## src/rtl/ser_word_tx_if.sv

```systemverilog
`default_nettype none
// ============================================================================
//  Module   : ser_word_tx_if
//  Brief    : Load handshake and serial output bundle for ser_word_tx.
//             Carries ser_stall only when SER_STALL_EN is defined.
//  Revision : 1.0  initial release
// ============================================================================
interface ser_word_tx_if #(
   parameter int WIDTH = 8
);
   logic             load_valid;
   logic [WIDTH-1:0] load_data;
   logic             load_ready;
   logic             ser_out;
   logic             ser_valid;
   logic             frame_start;
   logic             frame_end;
   logic             busy;
`ifdef SER_STALL_EN
   logic             ser_stall;
`endif

   // Upstream producer / serial consumer side
   modport master (
      output load_valid,
      output load_data,
`ifdef SER_STALL_EN
      output ser_stall,
`endif
      input  load_ready,
      input  ser_out,
      input  ser_valid,
      input  frame_start,
      input  frame_end,
      input  busy
   );

   // Transmitter side
   modport slave (
      input  load_valid,
      input  load_data,
`ifdef SER_STALL_EN
      input  ser_stall,
`endif
      output load_ready,
      output ser_out,
      output ser_valid,
      output frame_start,
      output frame_end,
      output busy
   );
endinterface
`default_nettype wire

```

## src/rtl/ser_word_tx.sv

```systemverilog
`default_nettype none
// ============================================================================
//  Module   : ser_word_tx
//  Brief    : Parallel-to-serial word transmitter, LSB first, with gapless
//             back-to-back words and frame_start/frame_end markers.
//             Optional macro SER_STALL_EN adds a ser_stall input that freezes
//             shifting while a word is in flight.
//  Revision : 1.0  initial release
// ============================================================================
module ser_word_tx #(
   parameter int WIDTH = 8
) (
   input  logic          clk,
   input  logic          rst,    // asynchronous, active low
   ser_word_tx_if.slave  bus
);
   localparam int CNT_W = $clog2(WIDTH);
   localparam logic [CNT_W-1:0] LAST_BIT = CNT_W'(WIDTH - 1);

   typedef enum logic [0:0] {
      IDLE  = 1'b0,
      SHIFT = 1'b1
   } state_t;

   state_t           state, state_nxt;
   logic [WIDTH-1:0] shreg, shreg_nxt;
   logic [CNT_W-1:0] bit_cnt, bit_cnt_nxt;
   logic             ser_out_q, ser_valid_q, frame_start_q, frame_end_q;
   logic             ser_out_nxt, ser_valid_nxt, frame_start_nxt, frame_end_nxt;
   logic             stall_act;
   logic             ready;
   logic             accept;

`ifdef SER_STALL_EN
   assign stall_act = bus.ser_stall & (state == SHIFT);
`else
   assign stall_act = 1'b0;
`endif

   // A word may be taken when idle or while the last bit is on the line
   assign ready  = rst & ~stall_act &
                   ((state == IDLE) | ((state == SHIFT) & (bit_cnt == LAST_BIT)));
   assign accept = bus.load_valid & ready;

   // Next-state, shift register and output decode
   always_comb begin
      state_nxt   = state;
      shreg_nxt   = shreg;
      bit_cnt_nxt = bit_cnt;
      case (state)
         IDLE: begin
            if (accept) begin
               state_nxt   = SHIFT;
               shreg_nxt   = bus.load_data;
               bit_cnt_nxt = '0;
            end
         end
         SHIFT: begin
            if (stall_act) begin
               state_nxt = SHIFT;
            end else if (bit_cnt != LAST_BIT) begin
               shreg_nxt   = shreg >> 1;
               bit_cnt_nxt = bit_cnt + 1'b1;
            end else if (accept) begin
               shreg_nxt   = bus.load_data;
               bit_cnt_nxt = '0;
            end else begin
               state_nxt   = IDLE;
               shreg_nxt   = '0;
               bit_cnt_nxt = '0;
            end
         end
         default: begin
            state_nxt   = IDLE;
            shreg_nxt   = '0;
            bit_cnt_nxt = '0;
         end
      endcase
      // Outputs are registered copies of the decode of the next state, so
      // they line up with the bit that the shift register will present.
      ser_out_nxt     = shreg_nxt[0];
      ser_valid_nxt   = (state_nxt == SHIFT);
      frame_start_nxt = (state_nxt == SHIFT) & (bit_cnt_nxt == '0);
      frame_end_nxt   = (state_nxt == SHIFT) & (bit_cnt_nxt == LAST_BIT);
   end

   // State, datapath and output registers with asynchronous clear
   always_ff @(posedge clk or negedge rst) begin
      if (!rst) begin
         state         <= IDLE;
         shreg         <= '0;
         bit_cnt       <= '0;
         ser_out_q     <= 1'b0;
         ser_valid_q   <= 1'b0;
         frame_start_q <= 1'b0;
         frame_end_q   <= 1'b0;
      end else begin
         state         <= state_nxt;
         shreg         <= shreg_nxt;
         bit_cnt       <= bit_cnt_nxt;
         ser_out_q     <= ser_out_nxt;
         ser_valid_q   <= ser_valid_nxt;
         frame_start_q <= frame_start_nxt;
         frame_end_q   <= frame_end_nxt;
      end
   end

   assign bus.load_ready  = ready;
   assign bus.ser_out     = ser_out_q;
   assign bus.ser_valid   = ser_valid_q;
   assign bus.frame_start = frame_start_q;
   assign bus.frame_end   = frame_end_q;
   assign bus.busy        = ser_valid_q;
endmodule
`default_nettype wire

```

## src/flat_wrapper.sv

```systemverilog
// flat-port wrapper written by rule: the top's interface ports become plain ports
module ser_word_tx_flat 
#(
   parameter int WIDTH = 8
)
  (clk, rst, bus_load_valid, bus_load_data, bus_load_ready, bus_ser_out, bus_ser_valid, bus_frame_start, bus_frame_end, bus_busy);
  ser_word_tx_if #(.WIDTH(WIDTH)) bus_i ();
  input  logic clk;
  input  logic rst;
  input wire logic [$bits(bus_i.load_valid)-1:0] bus_load_valid;
  input wire logic [$bits(bus_i.load_data)-1:0] bus_load_data;
  output wire logic [$bits(bus_i.load_ready)-1:0] bus_load_ready;
  output wire logic [$bits(bus_i.ser_out)-1:0] bus_ser_out;
  output wire logic [$bits(bus_i.ser_valid)-1:0] bus_ser_valid;
  output wire logic [$bits(bus_i.frame_start)-1:0] bus_frame_start;
  output wire logic [$bits(bus_i.frame_end)-1:0] bus_frame_end;
  output wire logic [$bits(bus_i.busy)-1:0] bus_busy;
  assign bus_i.load_valid = bus_load_valid;
  assign bus_i.load_data = bus_load_data;
  assign bus_load_ready = bus_i.load_ready;
  assign bus_ser_out = bus_i.ser_out;
  assign bus_ser_valid = bus_i.ser_valid;
  assign bus_frame_start = bus_i.frame_start;
  assign bus_frame_end = bus_i.frame_end;
  assign bus_busy = bus_i.busy;
  ser_word_tx #(.WIDTH(WIDTH)) u_core (.clk(clk), .rst(rst), .bus(bus_i));
endmodule
```

## config.mk

```make
export PLATFORM = ihp-sg13g2
export DESIGN_NAME = ser_word_tx_flat
export DESIGN_NICKNAME = d
export VERILOG_FILES = /design/src/rtl/ser_word_tx_if.sv /design/src/rtl/ser_word_tx.sv /design/src/flat_wrapper.sv
export SDC_FILE = /design/constraint.sdc
export NUM_CORES = 1
export LEC_CHECK = 0
export BUFFER_PORTS_ARGS = -buffer_cell sg13g2_buf_2
export CORE_AREA = 18 18 81 84
export CTS_BUF_LIST = sg13g2_buf_8
export CTS_CLUSTER_DIAMETER = 80
export DETAILED_ROUTE_END_ITERATION = 12
export DIE_AREA = 0 0 99 102
export PLACE_DENSITY = 0.58
export SYNTH_ARGS = -nofsm -noshare
export SYNTH_HDL_FRONTEND = slang
export SYNTH_SLANG_ARGS = --single-unit
```

## constraint.sdc

```tcl
create_clock -name clk -period 0.9 [get_ports clk]
set_input_delay 0.135 -clock clk [delete_from_list [all_inputs] [get_ports clk]]
set_output_delay 0.135 -clock clk [all_outputs]
set_load 0.01 [all_outputs]
```

# == Word level (Yosys, flattened, before mapping) ==
# Index checks and enable logic that the tools add are counted.
# word_totals
ff_bits,14
wordCells,29
input_bits,11
output_inout_bits,6
# classes
n_bitwise,7
n_addsub,1
reduce_logical,1
mux,10
eq_ne,4
# ops
op,count
$mux W8,3
$pmux W8 S2,1
$eq A3 B3 Y1 const B,2
$mux W3,2
$pmux W3 S2,1
$and A1 B1 Y1,5
$add A3 B1 Y3 const B,1
$logic_not A3 Y1,1
$ne A3 B3 Y1 const B,1
$mux W1,2
$ne A2 B1 Y1 const B,1
$pmux W1 S2,1
$not A1 Y1,1
$or A1 B1 Y1,1

# == Logic depth before layout (Yosys ltp) ==
# Gate-level depths: netlist of run 1.
# logic_depth
word_depth,9
depth_mapped,5

# == Worst setup path after synthesis of run 1 ==
# No wires, ideal clock.
# synth_path
kind,flip-flop to flip-flop
start,register u_core.bit_cnt[0]
end,register u_core.shreg[0]
setup_slack_ns,0.101
required_ns,0.773
stages_incl_launch_ff,6
t_arrival_ns,0.672
path_buffers,2
synth_period_minus_slack_ns,0.799
setup_ns,0.127
path_cell_list,dfrbpq_1 > nand3_1 > buf_4 > a21o_1 > buf_4 > o21ai_1
# synth_between
elab_chain_len,8
# synth_lines
item,line,source
from (decl),ser_word_tx.sv:27,"logic [CNT_W-1:0] bit_cnt, bit_cnt_nxt;"
from (signal assigned),ser_word_tx.sv:100,bit_cnt <= bit_cnt_nxt;
$eq A3 B3 Y1,ser_word_tx.sv:42,((state == IDLE) | ((state == SHIFT) & (bit_cnt == LAST_BIT)));
$and A1 B1 Y1,ser_word_tx.sv:42,
$or A1 B1 Y1,ser_word_tx.sv:42,
$and A1 B1 Y1,ser_word_tx.sv:41,assign ready = rst & ~stall_act &
$and A1 B1 Y1,ser_word_tx.sv:43,assign accept = bus.load_valid & ready;
$mux W8,ser_word_tx.sv:64,end else if (accept) begin
$mux W8,ser_word_tx.sv:61,end else if (bit_cnt != LAST_BIT) begin
$pmux W8 S2,ser_word_tx.sv:50,case (state)
to (signal assigned),ser_word_tx.sv:99,shreg <= shreg_nxt;
to (decl),ser_word_tx.sv:26,"logic [WIDTH-1:0] shreg, shreg_nxt;"
# Parallel ways exist; a longest one is shown, timed or not.
# A chain may end at the register's enable or synchronous reset.

# == Final worst setup path of run 1 ==
# layout_path
start,register u_core.bit_cnt[2]
end,output bus_load_ready
# layout_between
elab_chain_len,4
# layout_lines
item,line,source
$eq A3 B3 Y1,ser_word_tx.sv:42,
$and A1 B1 Y1,ser_word_tx.sv:42,
$or A1 B1 Y1,ser_word_tx.sv:42,
$and A1 B1 Y1,ser_word_tx.sv:41,
to (decl),flat_wrapper.sv:12,output wire logic [$bits(bus_i.load_ready)-1:0] bus_load_ready;
# No other way between the ends.

==> results of run 1 <==
==> registers in the layout (all words and copies together), names as in the netlist <==
register,cells
u_core.bus.frame_end,1
u_core.bit_cnt,3
u_core.state,1
u_core.shreg,8
u_core.bus.frame_start,1
==> metrics by stage <==
step | util [%] | power, W | cell area [sq um]
3_3_place_gp | 33.4 | 0.00183 | 1340
5_1_grt | 35.3 | 0.00234 | 1420
3_5_place_dp | 33.4 | 0.00183 | 1340
6_report | 35.3 | 0.00221 | 1420
4_1_cts | 35.2 | 0.00223 | 1410
2_1_floorplan | - | 0.00164 | 1170
==> critical path: stages (launching register included) <==
cell	delay, ns
sg13g2_dfrbpq_2	0.20
sg13g2_nand3_1	0.12
sg13g2_nand2_1	0.08
sg13g2_and2_1	0.09
sg13g2_buf_2	0.08
==> layout make-up <==
type,instances,area share (%)
clock buffers,3,5.00
inverters,11,4.23
multi-input cells,40,26.7
flip-flops and latches,14,48.6
repair buffers,25,15.5
==> final timing paths <==
check	from	end	slack (ns)	cells past startpoint
setup reg to reg	u_core.bit_cnt[2]	u_core.shreg[4]	0.12	4
setup / recovery	u_core.bit_cnt[2]	bus_load_ready	0.07	4
max in group asynchronous	rst	u_core.shreg[7]	0.40	2
hold reg to reg	u_core.shreg[7]	u_core.shreg[7]	0.28	2
hold / removal	bus_load_data[7]	u_core.shreg[7]	0.18	3
min in group asynchronous	rst	u_core.state	0.20	1
==> power groups by stage <==
stage | Sequential (W) | Combinational [W] | Clock [W]
4_1_cts | 0.00128 | 0.000556 | 0.000394
3_5_place_dp | 0.00128 | 0.000552 | 0
5_1_grt | 0.00130 | 0.000626 | 0.000419
3_3_place_gp | 0.00128 | 0.000549 | 0
2_1_floorplan | 0.00129 | 0.000354 | 0
6_report | 0.00128 | 0.000545 | 0.000386
==> cells by family (layout without fill, tap and decap cells) <==
| group | Yosys count | in the layout |
|---|---|---|
| compound gates | 20 | 20 |
| simple gates | 18 | 18 |
| buf+inv | 16 | 39 |
| flops | 14 | 14 |
| xor+xnor | 2 | 2 |
==> Yosys cell counts, drive strengths merged <==
| library cell | instances | area (sq um) |
|---|---|---|
| a21oi | 1 | 9.07 |
| inv | 11 | 59.9 |
| and2 | 8 | 72.6 |
| a22oi | 8 | 86.8 |
| a21o | 1 | 12.7 |
| nor3 | 1 | 9.07 |
| nand2 | 8 | 58.1 |
| dfrbpq | 14 | 686 |
| xor2 | 2 | 29.0 |
| buf | 5 | 50.8 |
| nand3 | 1 | 9.07 |
| o21ai | 10 | 90.7 |
==> routing by layer <==
metal / share of wire [%] / GRT usage (%) / routed length, um
Metal2: 57 / 6.96 / 1080
Metal3: 42 / 4.94 / 808
Metal4: 0.37 / 0 / 7
Metal5: 0.26 / 0 / 5
==> timing repair <==
| item | in CTS | in global routing |
|---|---|---|
| setup endpoints to repair | 0 | 2 |
| setup buffers | 0 | 0 |
| gates resized for setup | 0 | 2 |
==> results_tabular.tex, run 1 <==
\begin{tabular}{lr}
\hline
Metric & Value \\
\hline
\multicolumn{2}{l}{\textbf{Clock tree}} \\
Total number of clock tree sinks & 14 \\
Maximum buffer depth of the clock tree & 2 \\
Clk slew on worst S/H paths & approximately 0.030 ns \\
TritonCTS clock tree & built \\
Root buffer cell & sg13g2\_buf\_8 \\
Clock buffers created by TritonCTS & 3 \\
Maximum level of the CTS H-tree & 1 \\
Clock latency at the later pin of the worst-skew pair & 0.13 ns \\
Hold-fix buffers at CTS & 0 \\
\multicolumn{2}{l}{\textbf{Logic synthesis}} \\
Total of flip-flops plus latches after synthesis & 14 \\
Portion of netlist area occupied by mux cells & 0\% \\
Warnings from Yosys & 1 \\
Yosys cell types & 13 \\
Register area share after synthesis & 58.4\% \\
Dominant combinational cell family by area after synthesis & compound AO/OA/AOI/OAI gates \\
Net count after synthesis & 81 \\
Xor/xnor share of the synthesized area & approximately 2.5\% \\
Compound-gate portion of the synthesized area & 17.0\% \\
Simple-gate share of the synthesized area & around an eighth \\
Count of mapped cells out of synthesis & 70 \\
Netlist area before placement & approximately 1200 sq um \\
Synthesized area per cell & between 15 and 20 sq um \\
\multicolumn{2}{l}{\textbf{Pwr}} \\
Cell Int Power & 0.00169 W \\
Logic gate share of total power & 24.7\% \\
Switching power of the nets & around 0.00051 W \\
PwrDens & approximately 1600 nW/um\^{}2 \\
Sequential share of power & 57.8\% \\
Part of the power in the clock network & between 15 and 20\% \\
Switching share of total power & between 20\% and 30\% \\
Largest voltage drop on the vdd net & about 4.6 mV \\
Leak & approximately 160 nW \\
\multicolumn{2}{l}{\textbf{GRT}} \\
Final global-route overflow total & 0 \\
Number of global-route vias before repair & about 550 \\
Initial antenna violation count & 0 \\
First-pass GRT wire length & roughly 3200 um \\
Maximum number of pins on one net before global-route repair & 9 \\
Total track usage & between 2 and 3\% \\
\multicolumn{2}{l}{\textbf{STA}} \\
Number of max-slew violations in the final report & 0 \\
Summed negative setup slack over all endpoints & 0 ns \\
Minimum clock period & just over 0.8 ns \\
Unrepaired setup endpoints after global routing & no \\
Post-route worst hold slack & about 0.18 ns \\
Remaining max-slew budget at the tightest pin & 90.7\% \\
Setup slack of the critical path after layout & 0.0712 ns \\
FMAX & 1210 MHz \\
Final clock skew & roughly 0.0011 ns \\
Worst-Margin Slew & $\sim$0.23 ns \\
Number of hold violations in the final report & 0 \\
Part of the cycle the worst path needs & 92.1\% \\
Max-fanout violation count & 0 \\
Final setup violation count & 0 \\
\multicolumn{2}{l}{\textbf{Finish}} \\
Fraction of final layout cells sized beyond drive strength 1 & 23.7\% \\
Number of filler instances in the final layout & between 200 and 300 \\
Leading cell types in the layout, fill and taps excluded & 17 x sg13g2\_buf\_2, 13 x sg13g2\_dfrbpq\_1, 11 x sg13g2\_inv\_1, 10 x sg13g2\_o21ai\_1 \\
Sequential cell area & 688 sq um \\
Final net count & roughly 110 \\
Most common cell after layout, fill and taps aside & sg13g2\_buf\_2 \\
Final antenna diode count & 0 \\
Multi-input logic area & roughly 380 sq um \\
Layout Area Growth over Synthesis & 20.6\% \\
Cell Count, Final, Fillers Out & just over 90 \\
\multicolumn{2}{l}{\textbf{Critical path}} \\
Data arrival time of the worst path & 0.69 ns \\
Required time of the critical path & between 0.7 and 0.8 ns \\
Crit Path Max Fanout & 4 \\
Critical path type & reg -> out \\
Type of origin of the critical path & flip-flop \\
Sort of element at the end of the critical path & output pin \\
\multicolumn{2}{l}{\textbf{Route}} \\
Remaining number of nets flagged by the antenna check after routing & 0 \\
Vias post-DR & between 400 and 500 \\
Mean number of vias per cell & around 5.4 \\
Routed Wire Length & 1900 um \\
Detailed Route Iter0 Violations & 21 \\
Post-route DRC & 0 \\
Post-detailed-route wirelength per cell & $\sim$20 um \\
Detailed-routing iteration count for the pre-antenna-repair pass & 4 \\
\multicolumn{2}{l}{\textbf{Placed design}} \\
Worst setup timing slack at the placement stage & 0.0883 ns \\
Placed wire-length estimate & between 1000 and 1500 um \\
Port buffer count & 16 \\
Gp weighted congestion & around 0.48 \\
Placed cells & 90 \\
\multicolumn{2}{l}{\textbf{Die}} \\
Core Box Area & $\sim$4000 sq um \\
Rows & 17 \\
Die span in y & roughly 100 um \\
Number of tap instances & 0 \\
Number of ports placed on the die boundary & 17 \\
Area of the die & 10,100 sq um \\
Initial cell density of the core & 29.3\% \\
Die width & 99 um \\
\multicolumn{2}{l}{\textbf{Flow run}} \\
\# Max-Cap Violations & 0 \\
\multicolumn{2}{l}{\textbf{Hold path}} \\
Worst min-delay path category & in -> reg \\
\multicolumn{2}{l}{\textbf{Outcome}} \\
Outcome & finished clean \\
\hline
\end{tabular}
(Power assumes the default switching activity.)
==> inputs of run 2 (changes only) <==
==> constraint.sdc (replaced) <==
create_clock -name clk -period 0.8 [get_ports clk]
set_input_delay 0.12 -clock clk [delete_from_list [all_inputs] [get_ports clk]]
set_output_delay 0.12 -clock clk [all_outputs]
set_load 0.01 [all_outputs]
==> results_tabular.tex, run 2 (synthesized netlist as in run 1, its figures left out) <==
\begin{tabular}{lr}
\hline
Metric & Value \\
\hline
\multicolumn{2}{l}{\textbf{Critical path}} \\
Data arrival time of the worst path & 0.72 ns (was 0.69 ns) \\
Critical path type & reg -> out (unchanged) \\
Cell with the most instances on the worst path & sg13g2\_buf\_2 \\
Sort of element at the end of the critical path & output pin (unchanged) \\
Crit Path Max Fanout & 2 (was 4) \\
Cells along the critical path & nand3\_1 > buf\_2 > nand2\_2 > and2\_1 > buf\_2 (was nand3\_1 > nand2\_1 > and2\_1 > buf\_2) \\
Type of origin of the critical path & flip-flop (unchanged) \\
Required time of the critical path & 0.68 ns (was 0.76 ns) \\
Crit path largest cell delay & 0.18 ns (was 0.20 ns) \\
Slowest cell on the critical path & sg13g2\_dfrbpq\_1 (was sg13g2\_dfrbpq\_2) \\
\multicolumn{2}{l}{\textbf{GRT}} \\
Global-route track usage on Metal2 & 8.46\% (was 6.96\%) \\
First-pass GRT wire length & 3510 um (was 3180 um) \\
Initial antenna violation count & 0 (unchanged) \\
Number of global-route vias before repair & 577 (was 545) \\
GRT Metal4 Usage & 0\% (unchanged) \\
Global routing Metal3 resource utilization & 4.83\% (was 4.94\%) \\
Maximum number of pins on one net before global-route repair & 9 (unchanged) \\
Total track usage & 3.23\% (was 2.93\%) \\
Top Usage Layer GRT & Metal2 (unchanged) \\
Final global-route overflow total & 0 (unchanged) \\
\multicolumn{2}{l}{\textbf{Finish}} \\
Final net count & 114 (was 106) \\
Top flop regs & u\_core.shreg: 8 flops, u\_core.bit\_cnt: 3 flops (unchanged) \\
Most common cell after layout, fill and taps aside & sg13g2\_buf\_2 (unchanged) \\
Multi-input logic area & 385 sq um (was 377 sq um) \\
Fraction of final layout cells sized beyond drive strength 1 & 24.8\% (was 23.7\%) \\
Largest Register & u\_core.shreg (unchanged) \\
Sequential cell area & 686 sq um (was 688 sq um) \\
Number of filler instances in the final layout & 264 (was 283) \\
Leading cell types in the layout, fill and taps excluded & 18 x sg13g2\_buf\_2, 14 x sg13g2\_dfrbpq\_1, 13 x sg13g2\_buf\_1, 11 x sg13g2\_inv\_1, 10 x sg13g2\_o21ai\_1 (was 17 x sg13g2\_buf\_2, 13 x sg13g2\_dfrbpq\_1, 11 x sg13g2\_inv\_1, 10 x sg13g2\_o21ai\_1) \\
Cell Count, Final, Fillers Out & 101 (was 93) \\
Final design area excluding fillers & 1500 sq um (was 1420 sq um) \\
Final antenna diode count & 0 (unchanged) \\
Layout Area Growth over Synthesis & 27.5\% (was 20.6\%) \\
Number of flip-flops in the largest register & 8 (unchanged) \\
\multicolumn{2}{l}{\textbf{Route}} \\
Detailed Route Iter0 Violations & 28 (was 21) \\
Remaining number of nets flagged by the antenna check after routing & 0 (unchanged) \\
Post-route DRC & 0 (unchanged) \\
Detailed-routing iteration count for the pre-antenna-repair pass & 3 (was 4) \\
Post-detailed-route wirelength per cell & 20.4 um (was 20.5 um) \\
Vias post-DR & 505 (was 499) \\
Mean number of vias per cell & 5.00 (was 5.37) \\
Routed Wire Length & 2060 um (was 1900 um) \\
\multicolumn{2}{l}{\textbf{STA}} \\
Setup slack of the critical path after layout & -0.0379 ns (was 0.0712 ns) \\
Part of the cycle the worst path needs & 105\% \\
Remaining max-slew budget at the tightest pin & 91.0\% (was 90.7\%) \\
Unrepaired setup endpoints after global routing & yes (was no) \\
Worst-Margin Slew & 0.227 ns (was 0.233 ns) \\
Number of max-slew violations in the final report & 0 (unchanged) \\
FMAX & about 1200 MHz \\
Max-fanout violation count & 0 (unchanged) \\
Minimum clock period & $\sim$0.84 ns \\
Final setup violation count & 3 (was 0) \\
Final clock skew & 0.00139 ns (was 0.00107 ns) \\
Number of hold violations in the final report & 0 (unchanged) \\
\multicolumn{2}{l}{\textbf{Placed design}} \\
Port buffer count & 16 (unchanged) \\
Gp weighted congestion & 0.478 (about the same) \\
Worst setup timing slack at the placement stage & 0.0359 ns (was 0.0883 ns) \\
Placed wire-length estimate & 1600 um (was 1500 um) \\
Placed cells & 92 (was 90) \\
Placed Instance Area & 1360 sq um (was 1340 sq um) \\
\multicolumn{2}{l}{\textbf{Outcome}} \\
Violations in the final reports & setup timing \\
Outcome & complete, but fails checks (was finished clean) \\
\multicolumn{2}{l}{\textbf{Clock tree}} \\
Maximum level of the CTS H-tree & 1 (unchanged) \\
Total number of clock tree sinks & 14 (unchanged) \\
Maximum buffer depth of the clock tree & 2 (unchanged) \\
TritonCTS clock tree & built (unchanged) \\
Root buffer cell & sg13g2\_buf\_8 (unchanged) \\
Clk slew on worst S/H paths & 0.03 ns (about the same) \\
Hold-fix buffers at CTS & 0 (unchanged) \\
Clock latency at the later pin of the worst-skew pair & 0.13 ns (about the same) \\
Clock buffers created by TritonCTS & 3 (unchanged) \\
\multicolumn{2}{l}{\textbf{Pwr}} \\
Largest voltage drop on the vdd net & 8.13 mV (was 4.59 mV) \\
Sequential share of power & 53.7\% (was 57.8\%) \\
Switching share of total power & 24.3\% (was 23.3\%) \\
PwrDens & 1750 nW/um\^{}2 (was 1560 nW/um\^{}2) \\
Logic gate share of total power & 29.5\% (was 24.7\%) \\
Leak & 164 nW (about the same) \\
Cell Int Power & 0.00198 W (was 0.00169 W) \\
Part of the power in the clock network & 16.7\% (was 17.5\%) \\
Switching power of the nets & 0.000636 W (was 0.000514 W) \\
\multicolumn{2}{l}{\textbf{Die}} \\
Number of tap instances & 0 (unchanged) \\
Core Box Area & 4010 sq um (unchanged) \\
Die width & 99 um (unchanged) \\
Rows & 17 (unchanged) \\
Initial cell density of the core & 29.3\% (unchanged) \\
Die span in y & 102 um (unchanged) \\
Number of ports placed on the die boundary & 17 (unchanged) \\
Area of the die & 10,100 sq um (unchanged) \\
\multicolumn{2}{l}{\textbf{Hold path}} \\
Worst min-delay path category & in -> reg (unchanged) \\
\multicolumn{2}{l}{\textbf{Flow run}} \\
\# Max-Cap Violations & 0 (unchanged) \\
\hline
\end{tabular}
==> run 2: changes by cell type in the layout (fill, tap and decap cells not counted) <==
| cell | previous run | this run |
|---|---|---|
| sg13g2_dfrbpq_1 | 13 | 14 |
| sg13g2_buf_1 | 7 | 13 |
| sg13g2_buf_2 | 17 | 18 |
| sg13g2_dfrbpq_2 | 1 | 0 |
| sg13g2_nand2_1 | 8 | 6 |
| sg13g2_nand2_2 | 0 | 2 |
| sg13g2_buf_8 | 3 | 4 |
==> run 2: through the flow <==
stage,TNS [ns],hold slack [ns],power [W],utilization (%)
2_1_floorplan,0,0.217,0.00185,-
3_3_place_gp,0,0.277,0.00209,34.0
3_5_place_dp,0,0.276,0.00211,34.0
4_1_cts,-0.0770,0.163,0.00262,37.0
5_1_grt,-0.582,0.167,0.00278,37.3
6_report,-0.0554,0.164,0.00262,37.3
==> run 2: worst paths after layout <==
kind / startpoint / end / slack [ns] / cells past startpoint
worst max-delay path: u_core.bit_cnt[1] / bus_load_ready / -0.04 / 5
worst min-delay path: bus_load_data[7] / u_core.shreg[7] / 0.16 / 3
worst max register to register: u_core.bit_cnt[1] / u_core.shreg[0] / -0.02 / 5
worst min register to register: u_core.shreg[7] / u_core.shreg[7] / 0.28 / 2
max in group asynchronous: rst / u_core.shreg[1] / 0.33 / 2
min in group asynchronous: rst / u_core.bit_cnt[1] / 0.18 / 1
==> run 2: routing by layer <==
| metal | part of all wire (%) | routed length [um] |
|---|---|---|
| Metal2 | 60 | 1240 |
| Metal3 | 40 | 818 |
| Metal5 | 0 | 0 |
| Metal4 | 0 | 0 |
==> run 2: layout make-up <==
class                           count  area share (%)
Inverter                           11            4.00
Sequential cell                    14            45.8
Multi-Input combinational cell     40            25.7
Clock buffer                        3            4.73
Timing Repair Buffer               33            19.8
==> run 2: power by group through the flow <==
stage / logic [W] / clock network [W] / registers (W)
floorplan: 0.000398 / 0 / 0.00145
global placement: 0.000679 / 0 / 0.00141
detailed placement: 0.000696 / 0 / 0.00142
CTS: 0.000767 / 0.000443 / 0.00141
global route: 0.000883 / 0.000468 / 0.00143
finish: 0.000773 / 0.000438 / 0.00141
==> run 2: repair_timing <==
item,CTS,global route
setup buffers,6,1
setup endpoints to repair,1,10
gates resized for setup,1,3
pin swaps,1,1
==> run 2: worst max-delay path, delay by kind of cell (launching register included) <==
kind | cells | cell delay (ns)
and+or+nand+nor | 3 | 0.23
buffers and inverters | 2 | 0.19
DFF | 1 | 0.18
==> inputs of run 3 (changes only) <==
--- a/config.mk
+++ b/config.mk
@@ -6,12 +6,14 @@
 export NUM_CORES = 1
 export LEC_CHECK = 0
 export BUFFER_PORTS_ARGS = -buffer_cell sg13g2_buf_2
+export CELL_PAD_IN_SITES_DETAIL_PLACEMENT = 1
+export CELL_PAD_IN_SITES_GLOBAL_PLACEMENT = 1
 export CORE_AREA = 18 18 81 84
 export CTS_BUF_LIST = sg13g2_buf_8
 export CTS_CLUSTER_DIAMETER = 80
 export DETAILED_ROUTE_END_ITERATION = 12
 export DIE_AREA = 0 0 99 102
-export PLACE_DENSITY = 0.58
+export PLACE_DENSITY = 0.69
 export SYNTH_ARGS = -nofsm -noshare
 export SYNTH_HDL_FRONTEND = slang
 export SYNTH_SLANG_ARGS = --single-unit
==> results_tabular.tex, run 3 (synthesized netlist as in run 1, its figures left out) <==
\begin{tabular}{lr}
\hline
Metric & Value \\
\hline
\multicolumn{2}{l}{\textbf{Route}} \\
Detailed Route Iter0 Violations & 31 (was 28) \\
Post-detailed-route wirelength per cell & 22.0 um (was 20.4 um) \\
Post-route DRC & 0 (unchanged) \\
Routed Wire Length & 2200 um (was 2060 um) \\
Detailed-routing iteration count for the pre-antenna-repair pass & 4 (was 3) \\
Mean number of vias per cell & 5.23 (was 5.00) \\
Remaining number of nets flagged by the antenna check after routing & 0 (unchanged) \\
Vias post-DR & 523 (was 505) \\
\multicolumn{2}{l}{\textbf{Clock tree}} \\
TritonCTS clock tree & built (unchanged) \\
Clock buffers created by TritonCTS & 3 (unchanged) \\
Clk slew on worst S/H paths & 0.03 ns (about the same) \\
Total number of clock tree sinks & 14 (unchanged) \\
Root buffer cell & sg13g2\_buf\_8 (unchanged) \\
Maximum level of the CTS H-tree & 1 (unchanged) \\
Maximum buffer depth of the clock tree & 2 (unchanged) \\
Clock latency at the later pin of the worst-skew pair & 0.13 ns (about the same) \\
Hold-fix buffers at CTS & 0 (unchanged) \\
\multicolumn{2}{l}{\textbf{Critical path}} \\
Sort of element at the end of the critical path & output pin (unchanged) \\
Cells along the critical path & nand3\_1 > buf\_4 > nand2\_2 > and2\_1 > buf\_2 (was nand3\_1 > buf\_2 > nand2\_2 > and2\_1 > buf\_2) \\
R2R setup slack & -0.02 ns (about the same) \\
Data arrival time of the worst path & 0.73 ns (was 0.72 ns) \\
Type of origin of the critical path & flip-flop (unchanged) \\
Slowest cell on the critical path & sg13g2\_dfrbpq\_1 (unchanged) \\
Critical path launch point & u\_core.bit\_cnt[0] (was u\_core.bit\_cnt[1]) \\
Worst r2r src & u\_core.bit\_cnt[0] (was u\_core.bit\_cnt[1]) \\
Required time of the critical path & 0.68 ns (about the same) \\
Crit Path Max Fanout & 2 (unchanged) \\
Critical path type & reg -> out (unchanged) \\
Crit path largest cell delay & 0.18 ns (about the same) \\
\multicolumn{2}{l}{\textbf{STA}} \\
Number of max-slew violations in the final report & 0 (unchanged) \\
Remaining max-slew budget at the tightest pin & 91.6\% (was 91.0\%) \\
Summed negative setup slack over all endpoints & -0.143 ns (was -0.0554 ns) \\
Final clock skew & 0.00174 ns (was 0.00139 ns) \\
Final setup violation count & 9 (was 3) \\
Number of hold violations in the final report & 0 (unchanged) \\
Part of the cycle the worst path needs & 106\% (was 105\%) \\
FMAX & 1180 MHz (was 1190 MHz) \\
Minimum clock period & 0.851 ns (was 0.838 ns) \\
Worst-Margin Slew & 0.211 ns (was 0.227 ns) \\
Max-fanout violation count & 0 (unchanged) \\
Unrepaired setup endpoints after global routing & yes (unchanged) \\
Setup slack of the critical path after layout & -0.0509 ns (was -0.0379 ns) \\
\multicolumn{2}{l}{\textbf{Die}} \\
Rows & 17 (unchanged) \\
Area of the die & 10,100 sq um (unchanged) \\
Die width & 99 um (unchanged) \\
Die span in y & 102 um (unchanged) \\
Number of ports placed on the die boundary & 17 (unchanged) \\
Number of tap instances & 0 (unchanged) \\
Core Box Area & 4010 sq um (unchanged) \\
Initial cell density of the core & 29.3\% (unchanged) \\
\multicolumn{2}{l}{\textbf{GRT}} \\
Final global-route overflow total & 0 (unchanged) \\
Initial antenna violation count & 0 (unchanged) \\
Number of global-route vias before repair & 577 (unchanged) \\
First-pass GRT wire length & 3560 um (was 3510 um) \\
Total track usage & 3.26\% (was 3.23\%) \\
Maximum number of pins on one net before global-route repair & 9 (unchanged) \\
\multicolumn{2}{l}{\textbf{Outcome}} \\
Outcome & complete, but fails checks (unchanged) \\
Violations in the final reports & setup timing (unchanged) \\
\multicolumn{2}{l}{\textbf{Placed design}} \\
Gp weighted congestion & 0.476 (was 0.478) \\
Placed Instance Area & 1380 sq um (was 1360 sq um) \\
Placed wire-length estimate & 1760 um (was 1600 um) \\
Worst setup timing slack at the placement stage & 0.0384 ns (was 0.0359 ns) \\
Port buffer count & 16 (unchanged) \\
\multicolumn{2}{l}{\textbf{Hold path}} \\
Worst min-delay path category & in -> reg (unchanged) \\
Hold path start & bus\_load\_data[3] (was bus\_load\_data[7]) \\
\multicolumn{2}{l}{\textbf{Finish}} \\
Layout Area Growth over Synthesis & 26.1\% (was 27.5\%) \\
Leading cell types in the layout, fill and taps excluded & 20 x sg13g2\_buf\_2, 14 x sg13g2\_dfrbpq\_1, 11 x sg13g2\_inv\_1, 10 x sg13g2\_o21ai\_1, 10 x sg13g2\_buf\_1 (was 18 x sg13g2\_buf\_2, 14 x sg13g2\_dfrbpq\_1, 13 x sg13g2\_buf\_1, 11 x sg13g2\_inv\_1, 10 x sg13g2\_o21ai\_1) \\
Final antenna diode count & 0 (unchanged) \\
Largest Register & u\_core.shreg (unchanged) \\
Fraction of final layout cells sized beyond drive strength 1 & 26.0\% (was 24.8\%) \\
Number of filler instances in the final layout & 295 (was 264) \\
Top flop regs & u\_core.shreg: 8 flops, u\_core.bit\_cnt: 3 flops (unchanged) \\
Most common cell after layout, fill and taps aside & sg13g2\_buf\_2 (unchanged) \\
Multi-input logic area & 381 sq um (was 385 sq um) \\
Final net count & 113 (was 114) \\
Final design area excluding fillers & 1480 sq um (was 1500 sq um) \\
Number of flip-flops in the largest register & 8 (unchanged) \\
Sequential cell area & 686 sq um (unchanged) \\
\multicolumn{2}{l}{\textbf{Flow run}} \\
\# Max-Cap Violations & 0 (unchanged) \\
\multicolumn{2}{l}{\textbf{Pwr}} \\
Largest voltage drop on the vdd net & 11.6 mV (was 8.13 mV) \\
Leak & 156 nW (was 164 nW) \\
PwrDens & 1750 nW/um\^{}2 (about the same) \\
\hline
\end{tabular}
## run 3: critical path, delay by kind of cell (launching register included)
kind | cells | cell delay (ns)
AND/OR/NAND/NOR | 3 | 0.24
buffers and inverters | 2 | 0.19
flip-flops | 1 | 0.18
## run 3: path summary, 6_finish.rpt
check / cells past startpoint / to
worst max-delay path: 5 / bus_load_ready
worst min-delay path: 3 / u_core.shreg[3]
worst max register to register: 5 / u_core.shreg[4]
worst min register to register: 2 / u_core.shreg[7]
max in group asynchronous: 2 / u_core.shreg[2]
min in group asynchronous: 1 / u_core.state
## run 3: layer usage
layer | share of wire, % | wire [um] | GRT usage, % | up-vias
Metal1 | - | - | - | 300
Metal2 | 62 | 1360 | 8.70 | 221
Metal3 | 38 | 840 | 4.76 | 2
Metal4 | 0.14 | 3 | 0 | 0
Metal5 | 0 | 0 | 0 | -
## run 3: stage by stage
| stage | util, % | hold WS [ns] | instances | power, W |
|---|---|---|---|---|
| after floorplan | - | 0.217 | 70 | 0.00185 |
| after global routing | 36.9 | 0.178 | 100 | 0.00274 |
| after detailed placement | 34.4 | 0.294 | 94 | 0.00213 |
| after global placement | 34.4 | 0.275 | 94 | 0.00211 |
| after CTS | 36.8 | 0.162 | 100 | 0.00260 |
| final | 36.9 | 0.166 | 100 | 0.00259 |
## run 3: area by class of cell
type / instances / share of cell area (%)
repair buffers: 32 / 19.1
flip-flops and latches: 14 / 46.3
inverters: 11 / 4.04
clock buffers: 3 / 4.78
multi-input cells: 40 / 25.7
## run 3: where the power goes
| group | internal [W] | switching, W |
|---|---|---|
| clock | 0.000277 | 0.000152 |
| sequential | 0.00133 | 0.0000826 |
| combinational | 0.000357 | 0.000392 |
## run 3: repair_timing
action	4_1_cts	5_1_grt
cloned	0	0
endpoints found under the setup margin	1	15
pin swaps	1	1
resized for setup	1	3
setup buffers	3	0
